--- config.mk ---
export PLATFORM = asap7
export DESIGN_NAME = sync_fifo_flex
export DESIGN_NICKNAME = d
export VERILOG_FILES = /design/src/rtl/sync_fifo_flex.sv
export SDC_FILE = /design/constraint.sdc
export NUM_CORES = 1
export LEC_CHECK = 0
export ABC_AREA = 1
export BUFFER_PORTS_ARGS = -buffer_cell BUFx2_ASAP7_75t_R
export CORE_ASPECT_RATIO = 0.75
export CORE_MARGIN = 1.2
export CORE_UTILIZATION = 50
export CORNER = BC
export CTS_CLUSTER_DIAMETER = 10
export DETAILED_ROUTE_END_ITERATION = 6
export PLACE_DENSITY = 0.7
export RECOVER_POWER = 25
export SYNTH_ARGS = -nofsm -noshare
export SYNTH_HDL_FRONTEND = slang
export SYNTH_SLANG_ARGS = --single-unit
--- constraint.sdc ---
# times in ps, capacitances in fF
create_clock -name clk -period 492 [get_ports clk]
set_input_delay 24.6 -clock clk [delete_from_list [all_inputs] [get_ports clk]]
set_output_delay 24.6 -clock clk [all_outputs]
set_load 3 [all_outputs]
--- src/rtl/sync_fifo_flex.sv ---
// Single-clock FIFO with selectable first-word-fall-through or registered read,
// occupancy level, almost-full/almost-empty thresholds and sticky error flags.
module sync_fifo_flex #(
    parameter int ADDR_WIDTH    = 3,
    parameter int DATA_WIDTH    = 8,
    parameter int FWFT          = 1,
    parameter int AFULL_THRESH  = 6,
    parameter int AEMPTY_THRESH = 1
) (
    input  logic                  clk,
    input  logic                  reset,
    input  logic                  wen,
    input  logic [DATA_WIDTH-1:0] wdata,
    output logic                  wfull,
    output logic                  walmost_full,
    input  logic                  ren,
    output logic [DATA_WIDTH-1:0] rdata,
    output logic                  rvalid,
    output logic                  rempty,
    output logic                  ralmost_empty,
    output logic [ADDR_WIDTH:0]   level,
    output logic                  overflow,
    output logic                  underflow,
    input  logic                  err_clr
);

    localparam int DEPTH = 2 ** ADDR_WIDTH;
    localparam logic [ADDR_WIDTH:0]   DEPTH_L  = (ADDR_WIDTH + 1)'(DEPTH);
    localparam logic [ADDR_WIDTH:0]   AFULL_L  = (ADDR_WIDTH + 1)'(AFULL_THRESH);
    localparam logic [ADDR_WIDTH:0]   AEMPTY_L = (ADDR_WIDTH + 1)'(AEMPTY_THRESH);
    localparam logic [ADDR_WIDTH:0]   LVL_ONE  = (ADDR_WIDTH + 1)'(1);
    localparam logic [ADDR_WIDTH-1:0] PTR_ONE  = ADDR_WIDTH'(1);

    logic [DATA_WIDTH-1:0] mem [DEPTH];
    logic [ADDR_WIDTH-1:0] wptr;
    logic [ADDR_WIDTH-1:0] rptr;
    logic [ADDR_WIDTH:0]   level_q;
    logic                  wa;
    logic                  ra;

    // Handshake: a word is written when wen=1 and wfull=0 at a clk edge, and
    // popped when ren=1 and rempty=0; requests against full/empty are dropped.
    assign wa = wen & ~wfull;
    assign ra = ren & ~rempty;

    // Full/empty come only from the level register; pointers wrap freely.
    assign level         = level_q;
    assign wfull         = (level_q == DEPTH_L);
    assign rempty        = (level_q == '0);
    assign walmost_full  = (level_q >= AFULL_L);
    assign ralmost_empty = (level_q <= AEMPTY_L);

    always_ff @(posedge clk) begin
        if (reset) begin
            wptr    <= '0;
            rptr    <= '0;
            level_q <= '0;
        end else begin
            if (wa) wptr <= wptr + PTR_ONE;
            if (ra) rptr <= rptr + PTR_ONE;
            case ({wa, ra})
                2'b10:   level_q <= level_q + LVL_ONE;
                2'b01:   level_q <= level_q - LVL_ONE;
                default: level_q <= level_q;
            endcase
        end
    end

    always_ff @(posedge clk) begin
        if (wa && !reset) mem[wptr] <= wdata;
    end

    // A new error in the same cycle as err_clr keeps the flag set.
    always_ff @(posedge clk) begin
        if (reset) begin
            overflow  <= 1'b0;
            underflow <= 1'b0;
        end else begin
            if (wen && wfull)  overflow <= 1'b1;
            else if (err_clr)  overflow <= 1'b0;
            if (ren && rempty) underflow <= 1'b1;
            else if (err_clr)  underflow <= 1'b0;
        end
    end

    generate
        if (FWFT != 0) begin : g_fwft
            assign rdata  = mem[rptr];
            assign rvalid = ~rempty;
        end else begin : g_reg
            logic [DATA_WIDTH-1:0] rdata_q;
            logic                  rvalid_q;

            // rdata holds its last word while no read is accepted.
            always_ff @(posedge clk) begin
                if (reset) begin
                    rdata_q  <= '0;
                    rvalid_q <= 1'b0;
                end else begin
                    rvalid_q <= ra;
                    if (ra) rdata_q <= mem[rptr];
                end
            end

            assign rdata  = rdata_q;
            assign rvalid = rvalid_q;
        end
    endgenerate

endmodule

==> reports/metrics.cfg, run 1 <==
[power]
p_comb_share_pct = 44.1
switching_share_pct = 36.76
internal_power_mw = 0.6857
leakagePower_nw = 37.53
ir_worst_vdd_uv = 3923
p_switching_mw = 0.3986
seq_power_share_pct = 40.1
powerDensity_nw_per_um2 = 17720
clockPowerShare_pct = 15.8

[layout]
diodes = 0
multi_input_area_um2 = 30.06
final_net_count = 486
final_cell_count_no_fill = 544
seqCellArea_um2 = 23.04
area_delta_synth_final_pct = 7.864
postLayoutCellArea_um2 = 61.19
fillers = 592
drive_gt1_share_pct = 19.04

[clock_network]
cts_htree_levels = 3
clk_latency_ps = 48
cts.sinks = 79
clk_pin_slew_ps = 19
cts_hold_buf = 8
cts_buffers = 9
root_buffer = BUFx4
cts_setup_buffers = 0
cts-resized-gates = 0
clockBufferDepth = 2
tritoncts = built

[status]
status = finished, final reports clean

[detailed_routing]
drcViolationCount = 0
routedWlPerCell_um = 1.945
viasPerCell = 7.314
finalWirelength_mm = 1.058
drtIter0Drc = 95
dr.pass1.iters = 3
antenna_left = 0
vias = 3979

[critical_path]
rr_startpoint = level[3]
crit_required_ps = 467
cp_max_fo = 33
cp_slowest_cell = INVx1
critical_path_class = flip-flop to primary output
worstRegToRegCells = 6
endpoint_kind = primary output
critPathMaxStageDelay_ps = 77
timing.critical_path.mode_cell = AO21x1
path_cells = BUFx3, INVx1, AO21x1, AO21x1, AO21x1, NAND2x1, BUFx2
rrSetupSlack_ps = 192
cp.arrival_ps = 314
r2r_end = mem[0][3]
startpoint_type = flip-flop

[yosys]
yosysWarnings = 1
synthesis.nets = 461
synth_cells = 448
synth.yosys.seq_area_share_pct = 40.61
ys_ff_latch = 79
syn_area_per_cell_um2 = 0.1266
yosysUniqueCellTypes = 22
syn_area_um2 = 56.73

[sta]
finalCriticalPeriod_ps = 338.2
fmax_mhz = 2957
worst_hold_slack_ps = 3.068
drv_slew = 0
relSlewSlack_pct = 42.82
post-route-period-util_pct = 68.74
setup_slack_ps = 153.8
setup_viol = 0
skew_ps = 3.631
tns_ps = 0
worst_pin_slew_ps = 183.0
hold_violations = 0
grt_setup_unrepaired = no

[floorplanning]
die_y_um = 11.62
initial_core_util_pct = 52.17
fp.coreArea_um2 = 108.7
io_pins = 32
die_x_um = 14.70
dieArea_um2 = 170.9
rows = 33

[min_path]
holdCritPathClass = input pin to flip-flop
holdPathEnd = underflow
min-delay-start = ren
holdPathStages = 3

[grt]
grt_usage_pct = 7.676
m3_usage_pct = 13.68
grtUsagem4_pct = 2.194
grt_pass1_vias = 3603
m2_usage_pct = 19.77
grt_max_degree = 40
grt_pass1_wl_mm = 1.712
gr-total-overflow = 0
busiest_layer = M2

[placed_design]
place_ws_ps = 214.8
post_dp_cell_area_um2 = 58.87
place_inst = 520
dp_hpwl_um = 756
portBuffers = 31
gp_congestion = 0.5410

[run]
max_cap_viol_count = 0

==> layout by cell type (no fill, tap or decap), types with 6 or more instances in the layout <==
| cell | n |
|---|---|
| AO21x1 | 102 |
| DFFHQNx1 | 79 |
| NAND2x1 | 66 |
| OR4x1 | 40 |
| BUFx2 | 39 |
| OAI21x1 | 31 |
| INVx1 | 29 |
| OA21x2 | 24 |
| NOR2x1 | 21 |
| AND3x1 | 9 |
| BUFx4 | 9 |
| AOI21x1 | 6 |
==> registers in the layout, indices dropped and copies added (netlist names), named ones only <==
| register | flops |
|---|---|
| underflow | 1 |
| mem | 64 |
| level | 4 |
| wptr | 3 |
| rptr | 3 |
| overflow | 1 |
==> cells in the mapped netlist (all sizes together) <==
cell type	instances	share of area (%)
AND2	3	0.46
AND3	9	1.4
AO21	102	16
AOI21	6	1.2
BUF	27	3.9
DFFHQN	79	41
INV	29	2.3
NAND2	70	11
NAND3	1	0.28
NOR2	21	3.4
NOR3	2	0.57
OA21	24	4.3
OAI21	31	6.4
OR3	1	0.15
OR4	40	7.2
XNOR2	1	0.28
XOR2	2	0.57
==> metrics by stage <==
step | utilization, % | total power [mW]
floorplan | - | 0.8516
global placement | 54.14 | 0.9226
detailed placement | 54.14 | 0.9254
CTS | 56.41 | 1.091
global route | 56.28 | 1.119
finish | 56.28 | 1.084
==> how the worst max path moves through the flow <==
stage / start / to / slack, ps / depth (start not counted)
after floorplan: level[3] / mem[3][0] / 276 / 7
after detailed placement: flip-flop / rdata[1] / 215 / 7
after global placement: flip-flop / rdata[6] / 214 / 7
final: flip-flop / rdata[2] / 154 / 7
after CTS: flip-flop / rdata[1] / 161 / 7
after global routing: flip-flop / rdata[7] / 143 / 7
==> kinds of logic after synthesis <==
family	after synthesis	share of synthesized area, %
AO/OA/AOI/OAI	163	27.65
AND/OR/NAND/NOR	147	24.70
flip-flops	79	40.61
buffers and inverters	56	6.194
XOR/XNOR	3	0.8481
==> area by class of cell <==
| cell class | instances | area share [%] |
|---|---|---|
| multi-input cells | 313 | 49.13 |
| flip-flops and latches | 79 | 37.65 |
| repair buffers | 41 | 4.932 |
| well taps | 66 | 3.145 |
| clock buffers | 13 | 2.645 |
| inverters | 29 | 2.073 |
| clock inverters | 3 | 0.4289 |
==> power by group through the flow <==
stage / Clock (mW) / Sequential [mW] / Combinational, mW
floorplan: 0 / 0.435 / 0.416
global placement: 0 / 0.446 / 0.477
detailed placement: 0 / 0.446 / 0.479
CTS: 0.172 / 0.436 / 0.482
global route: 0.179 / 0.440 / 0.500
finish: 0.171 / 0.435 / 0.478
==> per-layer routing <==
metal / wire, µm / vias to the layer above
M7: 0 / -
M6: 0 / 0
M5: 30 / 0
M4: 76 / 32
M3: 475 / 196
M2: 476 / 2154
M1: - / 1597
==> worst max-delay path: cells and delay by family, from the launching register on <==
| kind | cells | cell delay [ps] |
|---|---|---|
| DFF | 1 | 38 |
| AOI/OAI and AO/OA | 3 | 70 |
| and+or+nand+nor | 1 | 11 |
| buffers and inverters | 3 | 130 |
Note: power is estimated with default switching activity, not from simulation.
==> run 2: changes to the inputs <==
--- a/config.mk
+++ b/config.mk
@@ -5,7 +5,7 @@
 export SDC_FILE = /design/constraint.sdc
 export NUM_CORES = 1
 export LEC_CHECK = 0
-export ABC_AREA = 1
+export ABC_AREA = 0
 export BUFFER_PORTS_ARGS = -buffer_cell BUFx2_ASAP7_75t_R
 export CORE_ASPECT_RATIO = 0.75
 export CORE_MARGIN = 1.2
==> constraint.sdc (replaced) <==
# times in ps, capacitances in fF
create_clock -name clk -period 340 [get_ports clk]
set_input_delay 17 -clock clk [delete_from_list [all_inputs] [get_ports clk]]
set_output_delay 17 -clock clk [all_outputs]
set_load 3 [all_outputs]
==> reports/metrics.cfg, run 2 <==
[yosys]
synth_most_common_cell = INVx1
synthFlopType = DFFHQNx1
ys_ff_latch = 79
syn_area_per_cell_um2 = 0.1188
yosysWarnings = 1
synth.yosys.seq_area_share_pct = 39.74
synth_top_area_share_pct = 39.74
synthTopCellsByArea = DFFHQNx1 40%, AND3x1 11%, AO21x1 7.1%
yosys.area.top_type = DFFHQNx1
synthesis.nets = 501
syn_area_um2 = 57.97
yosysUniqueCellTypes = 26
synth_cells = 488
synthArstFlopShare_pct = 0
synthTopCellsByCount = 80 x INVx1, 79 x DFFHQNx1, 73 x AND3x1

[placed_design]
dp_hpwl_um = 806.7
gp_congestion = 0.5586
portBuffers = 31

[layout]
diodes = 0
mostFrequentLayoutCell = INVx1
area_delta_synth_final_pct = 5.810
final_cell_mix = 80 x INVx1, 79 x DFFHQNx1, 73 x AND3x1
largest_reg_flops = 64
drive_gt1_share_pct = 31.76
final_net_count = 515
regMostFlops = mem

[critical_path]
cp_max_fo = 19
cp.arrival_ps = 263
startpoint_type = flip-flop
critical_path_class = flip-flop to primary output
crit_required_ps = 323
endpoint_kind = primary output
rrSetupSlack_ps = 98

[power]
ir_worst_vdd_uv = 4361
fin_total_pwr_mw = 1.429
powerDensity_nw_per_um2 = 23300
leakagePower_nw = 39.80

[detailed_routing]
route.m4.wl_um = 113
dr.pass1.iters = 4
drcViolationCount = 0
routedWlPerCell_um = 2.026
viasPerCell = 7.061
antenna_left = 0
drtIter0Drc = 74
m3_length_um = 500
finalWirelength_mm = 1.161
routedLengthm2_um = 512
vias = 4046

[clock_network]
cts_hold_buf = 5
cts-resized-gates = 0
cts_buffers = 9
root_buffer = BUFx4
clockBufferDepth = 2
cts.sinks = 79
cts_setup_buffers = 0
tritoncts = built
clk_latency_ps = 47
cts_htree_levels = 3
clk_pin_slew_ps = 18

[grt]
grt_pass1_wl_mm = 1.806
grt_usage_pct = 8.160
gr-total-overflow = 0
grt_pass1_vias = 3590
grt_max_degree = 42

[sta]
finalCriticalPeriod_ps = 280.1
fmax_mhz = 3570
setup_viol = 0
post-route-period-util_pct = 82.38
relSlewSlack_pct = 62.49
grt_setup_unrepaired = no
skew_ps = 2.464
hold_violations = 0
drv_slew = 0
tns_ps = 0
worst_pin_slew_ps = 120.0

[floorplanning]
rows = 33
die_y_um = 11.73
io_pins = 32
fp.coreArea_um2 = 110.2
initial_core_util_pct = 52.61
dieArea_um2 = 173.9
die_x_um = 14.83

[run]
max_cap_viol_count = 0

[min_path]
holdCritPathClass = input pin to flip-flop

[status]
status = finished, final reports clean

run 2: cell count changes after synthesis, moves of 30 or more:
cell     change
INVx1       +52
OR4x1       -39
OAI21x1     -30
AO21x2      +39
AND3x1      +64
AO21x1      -55
run 2: kinds of logic after synthesis:
kind of cell | count (synthesis) | synth area share, %
AND/OR/NAND/NOR | 151 | 23.26
AO/OA/AOI/OAI | 140 | 24.57
buffers and inverters | 117 | 12.15
flip-flops | 79 | 39.74
XOR/XNOR | 1 | 0.2767
run 2: layer usage:
layer  share of wire (%)  track usage, %
M2                    44           21.02
M3                    43           14.21
M4                   9.7           2.428
M5                   2.9           2.209
M6                     0               0
M7                     0               0
run 2: worst max-delay path, stage by stage (launching register included):
cell	delay [ps]
DFFHQNx1	86
INVx1	36
OA211x2	41
AO21x1	16
OA21x2	16
BUFx2	17
run 2: metrics by stage:
| step | util, % | area, µm² | instances | worst slack [ps] | hold slack [ps] |
|---|---|---|---|---|---|
| final | 55.67 | 61.34 | 573 | 59.92 | 2.018 |
| after global routing | 55.67 | 61.34 | 573 | 50.77 | 0.3959 |
| after CTS | 55.62 | 61.28 | 572 | 62.14 | 0.5295 |
| after detailed placement | 53.54 | 58.99 | 551 | 100.8 | 37.77 |
| after global placement | 53.54 | 58.99 | 551 | 104.7 | 37.77 |
| after floorplan | - | 57.97 | 488 | 158.5 | 22.57 |
run 2: cell type report:
class	count	area, µm²
Inverter	80	3.499
Timing Repair Buffer	40	3.076
Clock inverter	1	0.07290
Sequential cell	79	23.04
Fill cell	591	48.84
Tap cell	66	1.925
Clock buffer	15	1.852
Multi-Input combinational cell	292	27.88
run 2: path summary, 6_finish.rpt:
path,cells past startpoint,to,start
setup / recovery,5,rdata[5],flip-flop
hold / removal,3,mem[5][6],wdata[6]
setup reg to reg,4,mem[1][2],level[1]
hold reg to reg,2,mem[3][1],mem[3][1]
run 2: report_power, final:
group          internal (mW)  total [mW]  switching, mW
logic                  0.310       0.599          0.289
registers              0.502       0.577         0.0747
clock network          0.132       0.253          0.121
total                  0.944        1.43          0.485
==> run 3: changes to the inputs <==
--- a/config.mk
+++ b/config.mk
@@ -5,7 +5,7 @@
 export SDC_FILE = /design/constraint.sdc
 export NUM_CORES = 1
 export LEC_CHECK = 0
-export ABC_AREA = 0
+export ABC_AREA = 1
 export BUFFER_PORTS_ARGS = -buffer_cell BUFx2_ASAP7_75t_R
 export CORE_ASPECT_RATIO = 0.75
 export CORE_MARGIN = 1.2
==> constraint.sdc (replaced) <==
# times in ps, capacitances in fF
create_clock -name clk -period 260 [get_ports clk]
set_input_delay 13 -clock clk [delete_from_list [all_inputs] [get_ports clk]]
set_output_delay 13 -clock clk [all_outputs]
set_load 3 [all_outputs]
==> reports/metrics.cfg, run 3 (synthesis results as in run 1) <==
[run]
max_cap_viol_count = 0

[floorplanning]
rows = 33
die_x_um = 14.70
fp.coreArea_um2 = 108.7
initial_core_util_pct = 52.17
dieArea_um2 = 170.9
io_pins = 32
die_y_um = 11.62

[detailed_routing]
vias = 4021
routedLengthm2_um = 464
route.m4.wl_um = 75
dr.pass1.iters = 3
m3_length_um = 517
viasPerCell = 7.168
finalWirelength_mm = 1.089
drtIter0Drc = 102
drcViolationCount = 0
antenna_left = 0
routedWlPerCell_um = 1.941

[clock_network]
clk_pin_slew_ps = 19
root_buffer = BUFx4
tritoncts = built
cts_htree_levels = 3
clockBufferDepth = 2
cts_setup_buffers = 0
cts.sinks = 79
cts_buffers = 9
clk_latency_ps = 47

[critical_path]
crit_required_ps = 295
startpoint_type = flip-flop
r2r_end = mem[7][3]
rrSetupSlack_ps = 16
critical_path_class = flip-flop to flip-flop
endpoint_kind = flip-flop
worstRegToRegCells = 6
rr_startpoint = level[3]
cp_max_fo = 11
cp.arrival_ps = 279

[layout]
final_cell_mix = 102 x AO21x1, 79 x DFFHQNx1, 66 x NAND2x1
drive_gt1_share_pct = 22.42
largest_reg_flops = 64
regMostFlops = mem
area_delta_synth_final_pct = 12.46
mostFrequentLayoutCell = AO21x1
postLayoutCoreUtil_pct = 58.68
diodes = 0
final_net_count = 503

[grt]
grt_pass1_wl_mm = 1.761
grt_pass1_vias = 3628
grt_max_degree = 41
grt_usage_pct = 7.936
gr-total-overflow = 0

[placed_design]
portBuffers = 31
gp_congestion = 0.5463
dp_hpwl_um = 758.3
place_ws_ps = 35.47

[sta]
hold_violations = 0
grt_setup_unrepaired = no
worst_pin_slew_ps = 97.20
setup_viol = 0
drv_slew = 0
setup_slack_ps = 16.24
relSlewSlack_pct = 69.63
finalCriticalPeriod_ps = 243.8
fmax_mhz = 4102
tns_ps = 0
skew_ps = 3.099
post-route-period-util_pct = 93.75

[min_path]
min-delay-start = wdata[4]
holdPathEnd = mem[1][4]
holdPathStages = 4
holdCritPathClass = input pin to flip-flop

[power]
ir_worst_vdd_uv = 7377
leakagePower_nw = 39.91
powerDensity_nw_per_um2 = 35050
fin_total_pwr_mw = 2.236

[status]
status = finished, final reports clean

## run 3: changes by cell type in the layout (fill, tap and decap cells not counted), sizes merged, moves of 6 or more
cell	previous run	this run
AND2	10	3
AND3	73	9
AO21	86	102
AOI21	0	6
BUF	55	74
INV	81	29
NAND2	38	70
NOR2	12	21
OA211	28	0
OAI21	1	31
OR3	9	1
OR4	2	40
## run 3: how the worst max path moves through the flow
stage | startpoint | endpoint | slack [ps] | cells after the start
2_1_floorplan | level[3] | mem[3][0] | 44 | 7
3_3_place_gp | level[3] | mem[7][0] | 39 | 6
3_5_place_dp | level[3] | mem[7][3] | 35 | 6
4_1_cts | flip-flop | rdata[2] | 9 | 7
5_1_grt | level[3] | mem[7][3] | 9 | 6
6_report | level[3] | mem[7][3] | 16 | 6
## run 3: metal layers
layer  share of wire [%]  global-route usage (%)  up-vias
M1                     -                       -     1631
M2                    43                   19.49     2170
M3                    47                   14.86      182
M4                   6.9                   2.288       38
M5                   2.9                   2.142        0
M6                     0                       0        0
M7                     0                       0        -
## run 3: where the power goes
part           leakage [nW]  switching [mW]  internal, mW
sequential             11.1           0.107         0.711
combinational          26.0           0.491         0.443
clock                  2.78           0.167         0.318
total                  39.9           0.765          1.47
## run 3: what timing repair did
action                                  CTS  global route
gates resized for setup                   0             1
endpoints found under the setup margin    0             3
endpoints found under the hold margin    33             0
hold buffers                             20             0
## run 3: layout make-up
| cell class | instances | area [µm²] |
|---|---|---|
| Fill cell | 560 | 44.94 |
| Inverter | 29 | 1.283 |
| Clock buffer | 16 | 3.003 |
| Tap cell | 66 | 1.925 |
| Multi-Input combinational cell | 313 | 30.18 |
| Sequential cell | 79 | 23.04 |
| Timing Repair Buffer | 58 | 4.374 |
## run 3: through the flow
| stage | area, µm² | hold WS (ps) | cells |
|---|---|---|---|
| finish | 63.80 | 5.978 | 561 |
| global route | 63.80 | 4.760 | 561 |
| CTS | 63.83 | 4.848 | 561 |
| detailed placement | 59.37 | 34.13 | 525 |
| global placement | 59.37 | 33.82 | 525 |
| floorplan | 56.73 | 18.57 | 448 |
## run 3: critical path, cell delays in order (launching register included)
cell and delay, ps:
DFFHQNx1 50, INVx1 34, NAND2x2 12, OAI21x1 32, NOR2x1 41, AND3x1 43, OAI21x1 15
